<file path="src/rtl/ign_bank_pkg.sv">
// rtl/ign_bank_pkg.sv - shared encodings for the ignition channel bank
package ign_bank_pkg;

   typedef enum logic [1:0] {
      MODE_INDEP  = 2'd0,
      MODE_DIST   = 2'd1,
      MODE_WASTED = 2'd2,
      MODE_RSVD   = 2'd3
   } ign_mode_e;

   typedef enum logic [1:0] {
      CH_IDLE    = 2'd0,
      CH_DWELL   = 2'd1,
      CH_LOCKOUT = 2'd2
   } ch_state_e;

endpackage

</file>
<file path="src/rtl/ign_channel.sv">
// rtl/ign_channel.sv - one coil: angle window, shadowed angles, dwell FSM, over-dwell guard
module ign_channel
   import ign_bank_pkg::*;
#(
   parameter int ANG_W = 16,
   parameter int TMO_W = 32
) (
   input  logic             clk,
   input  logic             reset,
   input  logic             enable,
   input  logic             ch_en,
   input  logic [ANG_W-1:0] eng_phase,
   input  logic [ANG_W-1:0] qpr,
   input  logic [ANG_W-1:0] ign_timing,
   input  logic [ANG_W-1:0] dwell,
   input  logic [ANG_W-1:0] ch_phase,
   input  logic [TMO_W-1:0] max_dwell,
   input  logic             fault_clr,
   output logic             dwell_nxt,
   output logic             fault
);

   ch_state_e        state, state_nxt;
   logic [TMO_W-1:0] cnt, cnt_nxt;
   logic [ANG_W-1:0] fire_sh, start_sh;
   logic [ANG_W-1:0] fire_live, start_live, dwell_eff;
   logic [ANG_W-1:0] win_f, win_s;
   logic [ANG_W:0]   qpr_x, fire_sum, start_sum;
   logic             in_win, fault_set;

   // Operands are < qpr, so one conditional subtract brings each sum back into range.
   always_comb begin
      qpr_x      = {1'b0, qpr};
      dwell_eff  = (dwell >= qpr) ? qpr - ANG_W'(1) : dwell;
      fire_sum   = {1'b0, ch_phase} + qpr_x - {1'b0, ign_timing};
      fire_live  = ANG_W'((fire_sum >= qpr_x) ? fire_sum - qpr_x : fire_sum);
      start_sum  = {1'b0, fire_live} + qpr_x - {1'b0, dwell_eff};
      start_live = ANG_W'((start_sum >= qpr_x) ? start_sum - qpr_x : start_sum);
   end

   // Live angles arm the window; once active, the latched copy decides when it closes.
   always_comb begin
      win_f = (state == CH_IDLE) ? fire_live  : fire_sh;
      win_s = (state == CH_IDLE) ? start_live : start_sh;
      if (win_s <= win_f)
         in_win = (eng_phase >= win_s) && (eng_phase < win_f);
      else
         in_win = (eng_phase >= win_s) || (eng_phase < win_f);
   end

   always_comb begin
      state_nxt = state;
      cnt_nxt   = cnt;
      fault_set = 1'b0;
      if (!enable || !ch_en) begin
         state_nxt = CH_IDLE;
      end else begin
         case (state)
            CH_IDLE: begin
               if (in_win) begin
                  state_nxt = CH_DWELL;
                  cnt_nxt   = '0;
               end
            end
            CH_DWELL: begin
               if (!in_win) begin
                  state_nxt = CH_IDLE;
               end else if ((max_dwell != '0) && (cnt == max_dwell - TMO_W'(1))) begin
                  state_nxt = CH_LOCKOUT;
                  fault_set = 1'b1;
               end else if (cnt != '1) begin
                  cnt_nxt = cnt + TMO_W'(1);
               end
            end
            CH_LOCKOUT: begin
               if (!in_win) state_nxt = CH_IDLE;
            end
            default: state_nxt = CH_IDLE;
         endcase
      end
   end

   assign dwell_nxt = (state_nxt == CH_DWELL);

   always_ff @(posedge clk or posedge reset) begin
      if (reset) begin
         state    <= CH_IDLE;
         cnt      <= '0;
         fire_sh  <= '0;
         start_sh <= '0;
         fault    <= 1'b0;
      end else begin
         state <= state_nxt;
         cnt   <= cnt_nxt;
         if (state == CH_IDLE) begin
            fire_sh  <= fire_live;
            start_sh <= start_live;
         end
         if (fault_set)
            fault <= 1'b1;
         else if (fault_clr)
            fault <= 1'b0;
      end
   end

endmodule

</file>
<file path="src/rtl/ign_bank.sv">
// rtl/ign_bank.sv - N_CH ignition channels with registered coil output routing
module ign_bank
   import ign_bank_pkg::*;
#(
   parameter int N_CH  = 4,
   parameter int ANG_W = 16,
   parameter int TMO_W = 32
) (
   input  logic                  clk,
   input  logic                  reset,
   input  logic                  enable,
   input  logic [ANG_W-1:0]      eng_phase,
   input  logic [ANG_W-1:0]      qpr,
   input  logic [ANG_W-1:0]      ign_timing,
   input  logic [ANG_W-1:0]      dwell,
   input  logic [N_CH*ANG_W-1:0] ch_phase,
   input  logic [N_CH-1:0]       ch_en,
   input  logic [1:0]            mode,
   input  logic [TMO_W-1:0]      max_dwell,
   input  logic                  fault_clr,
   output logic [N_CH-1:0]       ign_out,
   output logic [N_CH-1:0]       fault
);

   logic [N_CH-1:0] raw_nxt;
   logic [N_CH-1:0] routed;

   for (genvar g = 0; g < N_CH; g++) begin : g_ch
      ign_channel #(
         .ANG_W(ANG_W),
         .TMO_W(TMO_W)
      ) u_ch (
         .clk       (clk),
         .reset     (reset),
         .enable    (enable),
         .ch_en     (ch_en[g]),
         .eng_phase (eng_phase),
         .qpr       (qpr),
         .ign_timing(ign_timing),
         .dwell     (dwell),
         .ch_phase  (ch_phase[g*ANG_W +: ANG_W]),
         .max_dwell (max_dwell),
         .fault_clr (fault_clr),
         .dwell_nxt (raw_nxt[g]),
         .fault     (fault[g])
      );
   end

   // Routing acts on next-state raw bits so the coil pin is the single register stage.
   always_comb begin
      routed = '0;
      case (ign_mode_e'(mode))
         MODE_DIST: routed[0] = |raw_nxt;
         MODE_WASTED: begin
            for (int i = 0; i < N_CH/2; i++)
               routed[i] = raw_nxt[i] | raw_nxt[i + N_CH/2];
         end
         default: routed = raw_nxt;
      endcase
   end

   always_ff @(posedge clk or posedge reset) begin
      if (reset)
         ign_out <= '0;
      else
         ign_out <= routed;
   end

endmodule

</file>
<file path="config.mk">
export PLATFORM = asap7
export DESIGN_NAME = ign_bank
export DESIGN_NICKNAME = d
export VERILOG_FILES = /design/src/rtl/ign_bank_pkg.sv /design/src/rtl/ign_channel.sv /design/src/rtl/ign_bank.sv
export SDC_FILE = /design/constraint.sdc
export NUM_CORES = 2
export LEC_CHECK = 0
export BUFFER_PORTS_ARGS = -buffer_cell BUFx2_ASAP7_75t_R
export CORE_ASPECT_RATIO = 1.5
export CORE_MARGIN = 2
export CORE_UTILIZATION = 45
export CORNER = TC
export DETAILED_ROUTE_END_ITERATION = 8
export GPL_ROUTABILITY_DRIVEN = 1
export GPL_TIMING_DRIVEN = 1
export PLACE_DENSITY_LB_ADDON = 0.08
export SYNTH_ARGS = -nofsm -noshare
export SYNTH_HDL_FRONTEND = slang
export SYNTH_SLANG_ARGS = --single-unit
</file>
<file path="constraint.sdc">
# times in ps, capacitances in fF
create_clock -name clk -period 3670 [get_ports clk]
set_input_delay 183.5 -clock clk [delete_from_list [all_inputs] [get_ports clk]]
set_output_delay 183.5 -clock clk [all_outputs]
set_load 1 [all_outputs]
</file>
# ---- Word level (Yosys, flattened, before mapping)
# Index checks and enable logic that the tools add are counted.
dict set report op_classes {
  bitwise 6
  order_cmp 21
  reduce_logical 40
  muxes 89
  eq_ne 38
  add_sub_neg 30
}
# operator count
set ops {}
lappend ops {{2-to-1 mux 32 bit} 16}
lappend ops {{2-to-1 mux 16 bit} 17}
lappend ops {{case mux 32 bit (2 select lines)} 4}
lappend ops {{adder 16 x 16 -> 17 bit} 8}
lappend ops {{greater-or-equal comparator 17 x 16 -> 1 bit} 8}
lappend ops {{subtractor 17 x 16 -> 17 bit} 8}
lappend ops {{adder 32 x 1 -> 32 bit (second input constant)} 4}
lappend ops {{equality test 32 bit} 4}
lappend ops {{!= test 32 bit (second input constant)} 4}
lappend ops {{subtractor 16 bit} 8}
lappend ops {{greater-or-equal comparator 16 bit} 5}
lappend ops {{<= comparator 16 bit} 4}
lappend ops {{less-than comparator 16 bit} 4}
lappend ops {{2-to-1 mux 2 bit} 21}
lappend ops {{nonzero test 32 bit} 1}
lappend ops {{subtractor 32 x 1 -> 32 bit (second input constant)} 1}
lappend ops {{2-to-1 mux 1 bit} 25}
lappend ops {{!= test 2 x 1 -> 1 bit (second input constant)} 12}
lappend ops {{case mux 2 bit (3 select lines)} 4}
lappend ops {{AND reduction 6 bit} 4}
lappend ops {{equality test 2 x 1 -> 1 bit (second input constant)} 9}
lappend ops {{nonzero test 2 bit} 8}
lappend ops {{subtractor 16 x 1 -> 16 bit (second input constant)} 1}
lappend ops {{equality test 2 bit (second input constant)} 5}
lappend ops {{10 further kinds} 39}
dict set report word_totals {
  ff_bits 272
  input_bits 170
  elab_cells 245
}

# ---- Longest topological paths before layout
dict set report logic_depth {
  depth_word 18
  mapped_depth 58
  depth_no_buf 53
}

# ---- Modules after synthesis
# Synthesis repeated with hierarchy kept, for this count alone.
dict set report hier_totals {
  hier_cells 6497
  area_unflattened_um2 778.397
}
# mod area_each_um2 instances cells_per_inst
set by_module_without_submodules {}
lappend by_module_without_submodules {{ign_channel (g_ch[1].u_ch ...)} 193.608 2 1621}
lappend by_module_without_submodules {{ign_channel (g_ch[3].u_ch)} 195.634 1 1637}
lappend by_module_without_submodules {{ign_channel (g_ch[0].u_ch)} 192.777 1 1597}
lappend by_module_without_submodules {ign_bank 2.770 1 21}

# ---- Least setup slack after synthesis
# No wires, ideal clock.
dict set report synth_timing {
  kind {input to register}
  from {in qpr[1]}
  to {reg g_ch[1].u_ch.cnt[6]}
  path_slack_ps 1694.0
  setup_time_ps 8.0
  arrival_ps 1968.0
  path_stages 57
  path_buffers 5
  cell_sequence {BUFx3 INVx1 BUFx2 FAx1 FAx1 INVx1 FAx1 INVx1 MAJx2 MAJx2 AO32x1 AO21x1 AO21x1 XNOR2x2 AND2x2 OR5x1 OA31x2 AND2x2 [... 21 more ...] AO221x1 AO31x2 AO31x2 BUFx3 BUFx2 AOI21x1 OR3x1 INVx1 XNOR2x2 AO21x1 OR4x1 AO21x1 NAND2x1 OA211x2 BUFx2 AND5x1 XNOR2x2 AND2x2}
}
dict set report synth_via {
  elab_chain_cells 14
}
# item line
set synth_rtl {}
lappend synth_rtl {{from (decl)} ign_bank.sv:13} ;# input logic [ANG_W-1:0] qpr,
lappend synth_rtl {{adder 16 x 16 -> 17 bit} ign_channel.sv:35} ;# fire_sum = {1'b0, ch_phase} + qpr_x - {1'b0, ign_timing};
lappend synth_rtl {{subtractor 17 x 16 -> 17 bit} ign_channel.sv:35}
lappend synth_rtl {{subtractor 16 bit / greater-or-equal comparator 17 x 16 -> 1 bit (equally long branches)} ign_channel.sv:36} ;# fire_live = ANG_W'((fire_sum >= qpr_x) ? fire_sum - qpr_x : fire_sum);
lappend synth_rtl {{2-to-1 mux 16 bit} ign_channel.sv:36}
lappend synth_rtl {{adder 16 x 16 -> 17 bit} ign_channel.sv:37} ;# start_sum = {1'b0, fire_live} + qpr_x - {1'b0, dwell_eff};
lappend synth_rtl {{subtractor 17 x 16 -> 17 bit} ign_channel.sv:37}
lappend synth_rtl {{subtractor 16 bit / greater-or-equal comparator 17 x 16 -> 1 bit (equally long branches)} ign_channel.sv:38} ;# start_live = ANG_W'((start_sum >= qpr_x) ? start_sum - qpr_x : start_sum);
lappend synth_rtl {{2-to-1 mux 16 bit *} ign_channel.sv:38}
lappend synth_rtl {{2-to-1 mux 16 bit *} ign_channel.sv:44} ;# win_s = (state == CH_IDLE) ? start_live : start_sh;
lappend synth_rtl {{named net g_ch[1].u_ch.win_s[5]} ign_channel.sv:27} ;# logic [ANG_W-1:0] win_f, win_s;
lappend synth_rtl {{greater-or-equal comparator 16 bit} {ign_channel.sv:46, ign_channel.sv:48}}
lappend synth_rtl {{logical OR 1 bit / logical AND 1 bit (equally long branches)} {ign_channel.sv:48, ign_channel.sv:46}}
lappend synth_rtl {{2-to-1 mux 1 bit *} ign_channel.sv:45} ;# if (win_s <= win_f)
lappend synth_rtl {{!= test 2 x 1 -> 1 bit (no line)} --}
lappend synth_rtl {{AND reduction 6 bit (no line) *} --}
lappend synth_rtl {{to (signal assigned)} ign_channel.sv:94} ;# cnt <= cnt_nxt;
lappend synth_rtl {{to (decl)} ign_channel.sv:24} ;# logic [TMO_W-1:0] cnt, cnt_nxt;
# The timed path passes the listed nets; every way through them passes the cells marked *.
# A chain may end at the register's enable or synchronous reset.

# ---- Worst setup path in the final report
dict set report layout_timing {
  from {in qpr[1]}
  to {reg g_ch[0].u_ch.cnt[7]}
}
dict set report layout_via {
  elab_chain_cells 14
}
# item line
set layout_rtl {}
lappend layout_rtl {{adder 16 x 16 -> 17 bit} ign_channel.sv:35}
lappend layout_rtl {{subtractor 17 x 16 -> 17 bit} ign_channel.sv:35}
lappend layout_rtl {{subtractor 16 bit / greater-or-equal comparator 17 x 16 -> 1 bit (equally long branches)} ign_channel.sv:36}
lappend layout_rtl {{2-to-1 mux 16 bit} ign_channel.sv:36}
lappend layout_rtl {{adder 16 x 16 -> 17 bit} ign_channel.sv:37}
lappend layout_rtl {{subtractor 17 x 16 -> 17 bit} ign_channel.sv:37}
lappend layout_rtl {{subtractor 16 bit / greater-or-equal comparator 17 x 16 -> 1 bit (equally long branches)} ign_channel.sv:38}
lappend layout_rtl {{2-to-1 mux 16 bit} ign_channel.sv:38}
lappend layout_rtl {{2-to-1 mux 16 bit} ign_channel.sv:44}
lappend layout_rtl {{greater-or-equal comparator 16 bit} {ign_channel.sv:46, ign_channel.sv:48}}
lappend layout_rtl {{logical OR 1 bit / logical AND 1 bit (equally long branches)} {ign_channel.sv:48, ign_channel.sv:46}}
lappend layout_rtl {{2-to-1 mux 1 bit *} ign_channel.sv:45}
lappend layout_rtl {{!= test 2 x 1 -> 1 bit (no line)} --}
lappend layout_rtl {{AND reduction 6 bit (no line) *} --}
lappend layout_rtl {{to (signal assigned)} ign_channel.sv:94}
lappend layout_rtl {{to (decl)} ign_channel.sv:24}
# Mark *: on every way between the ends. The rest lies on a longest branch, timed or not.

==> flow_summary.json <==
{
  "synth-async-reset-ratio": 1.000,
  "placedCellCount": 5717,
  "relSlewSlack": 0.1746,
  "cp_common_cell": "MAJx2",
  "ys_seq_area_frac": 0.1635,
  "setup_viol": 0,
  "grt_pass1_wl_mm": 26.53,
  "clock_sinks": 272,
  "syn_inst": 5059,
  "yosysTopAreaCell": "DFFASRHQNx1",
  "r2r_slack_ps": 2548,
  "reg2regPathDepth": 24,
  "drt_iter0_drc": 1008,
  "tightest_slew_ps": 264.1,
  "clockRootBuffer": "BUFx16f",
  "holdPathStages": 1,
  "wl_per_cell_um": 3.288,
  "synthXorXnorAreaFrac": 0.1799,
  "numPortBuffers": 177,
  "cts_setup_buffers": 0,
  "post_cts_resized": 0,
  "insertion_delay_ps": 81,
  "top_level_ports": 178,
  "synth_cell_types": 52,
  "synth_comb_area_leader": "simple AND/OR/NAND/NOR gates",
  "crit_path_end_kind": "flop",
  "drt-pass1-iter-count": 4,
  "core_um2": 1392,
  "cts_hold_buffers": 0,
  "vias_per_cell": 8.414,
  "yosysMostFrequentCell": "INVx1",
  "syn_area_um2": 630.5,
  "rsz0062_at_grt": "no",
  "diodes": 0,
  "wl_mm": 18.89,
  "synth_common_cells": "INVx1 (529), XNOR2x2 (519), AND2x2 (316)",
  "crit_type": "input pin to flop",
  "synth_top_area_frac": 0.1635,
  "path_clk_slew_ps": 16,
  "cp_data_required_time_ps": 3720,
  "grt_pass1_vias": 41440,
  "min_period_ps": 2171,
  "synthTopCellsByArea": "DFFASRHQNx1 (16%), XNOR2x2 (13%), MAJx2 (5.7%)",
  "crit_path_top_delay_cell": "FAx1",
  "dieHeight_um": 49.85,
  "final-hold-violation-count": 0,
  "cts_tree": "built",
  "clock.fmax_mhz": 460.7,
  "setup_tns_ps": 0,
  "synth_compound_area_frac": 0.2356,
  "grt_usage": 0.1260,
  "rows": 169,
  "start_kind": "input pin",
  "yosysWarnings": 1,
  "drv_cap": 0,
  "drtAntennaViolNets": 0,
  "period_share": 0.5914,
  "area_growth_pct": 4.770,
  "synth-simple-area-share": 0.2490,
  "die_area_um2": 1723,
  "drc": 0,
  "avgSynthCellArea_um2": 0.1246,
  "fin_nets": 5628,
  "clockBufferDepth": 3,
  "cp.arrival_ps": 2220,
  "htreeDepth": 1,
  "detailedPlacementHpwl_mm": 15.34,
  "cpPeakStageDelay_ps": 90,
  "fin_worst_skew_ps": 9.250,
  "drv_slew": 0,
  "hp-class": "flop to flop",
  "synthFlopType": "DFFASRHQNx1",
  "grt_max_degree": 109,
  "numCtsBuffers": 16,
  "die_w_um": 34.56,
  "ys_ff_latch": 272,
  "overflow": 0,
  "gp_congestion": 0.6985,
  "num_vias": 48320,
  "cp_max_fo": 32,
  "initial_core_util": 0.4529,
  "drive_above_1_share": 0.4032,
  "synthAdderAreaFrac": 0.1041,
  "status": "completed",
  "final_cells": 5743
}
[cell usage in the layout (no fill, tap or decap), types with 31 or more instances in the layout]
cell,Yosys,routed
NOR3x1,37,37
AOI211x1,31,31
INVx1,529,527
OA211x2,114,114
AO22x1,44,44
AO221x1,55,55
BUFx2,221,177
MAJx2,273,273
OR3x1,240,240
NAND2x1,280,280
NOR2x1,176,176
AND3x1,208,208
TIEHIx1,1,272
AO21x1,298,298
AO31x2,39,39
OA21x2,171,171
AOI21x1,134,134
OR5x1,43,43
DFFASRHQNx1,272,272
AND4x1,77,77
XOR2x2,184,184
OR4x1,86,86
OAI21x1,115,115
BUFx3,22,36
AND2x2,316,316
NAND3x1,35,35
OR2x2,159,159
OA31x2,42,42
XNOR2x2,519,519
FAx1,146,146
[cell families (layout without fill, tap and decap cells)]
group | count (synthesis) | after routing
simple gates | 1681 | 1681
compound gates | 1194 | 1194
buf+inv | 785 | 775
xor+xnor | 707 | 707
fa+ha+maj | 419 | 419
flops | 272 | 272
other cells | 1 | 272
[worst max-delay path: cells and delay by family]
kind                     cells  cell delay, ps
XOR/XNOR                     3             127
adder cells (fa/ha/maj)     15             699
buffers and inverters        3             108
AND/OR/NAND/NOR             13             580
AO/OA/AOI/OAI               14             488
[cell type report]
class | count | area, um^2
fill | 7675 | 731.6
multi-input combinational | 4001 | 484.7
clock inverter | 2 | 0.1458
tap | 423 | 12.33
inverter | 532 | 23.37
tie | 272 | 11.90
timing repair buffer | 217 | 16.64
sequential | 272 | 103.1
clock buffer | 24 | 8.456
[sequential cells by signal, summed over array words and instances, names as in the netlist]
signal	cells
g_ch.u_ch.start_sh	64
ign_out	4
g_ch.u_ch.fault	4
g_ch.u_ch.cnt	128
g_ch.u_ch.fire_sh	64
g_ch.u_ch.state	8
[routing by layer]
layer / up-vias / track usage / wire (um)
M7: - / 0.004888 / 87
M4: 296 / 0.01578 / 1203
M6: 13 / 0.00007155 / 3
M2: 28170 / 0.2640 / 6656
M1: 17430 / - / -
M3: 2397 / 0.2886 / 10180
M5: 17 / 0.03281 / 749
[final timing paths]
kind,end,startpoint
worst max-delay path,g_ch[0].u_ch.cnt[7]$_DFFE_PP0P_,qpr[1]
worst min-delay path,g_ch[2].u_ch.fault$_DFFE_PP0P_,g_ch[2].u_ch.fault$_DFFE_PP0P_
worst max register to register,g_ch[0].u_ch.cnt[7]$_DFFE_PP0P_,g_ch[0].u_ch.cnt[0]$_DFFE_PP0P_
worst min register to register,g_ch[2].u_ch.fault$_DFFE_PP0P_,g_ch[2].u_ch.fault$_DFFE_PP0P_
max in group asynchronous,g_ch[1].u_ch.fire_sh[4]$_DFF_PP0_,reset
min in group asynchronous,g_ch[0].u_ch.fire_sh[15]$_DFF_PP0_,reset
[metrics by stage]
step / cell area (um^2) / setup slack, ps / hold slack (ps) / utilization
final: 660.6 / 1499 / 57.09 / 0.4745
after global routing: 660.6 / 1436 / 58.63 / 0.4745
after CTS: 660.6 / 1523 / 57.19 / 0.4745
after detailed placement: 652.0 / 1442 / 57.45 / 0.4683
after global placement: 652.0 / 1468 / 57.15 / 0.4683
after floorplan: 642.4 / 1694 / 54.71 / -
Power is left out: the tool's default activity adds up to more than one toggle a clock period on the data nets, which glitch-free logic cannot reach.
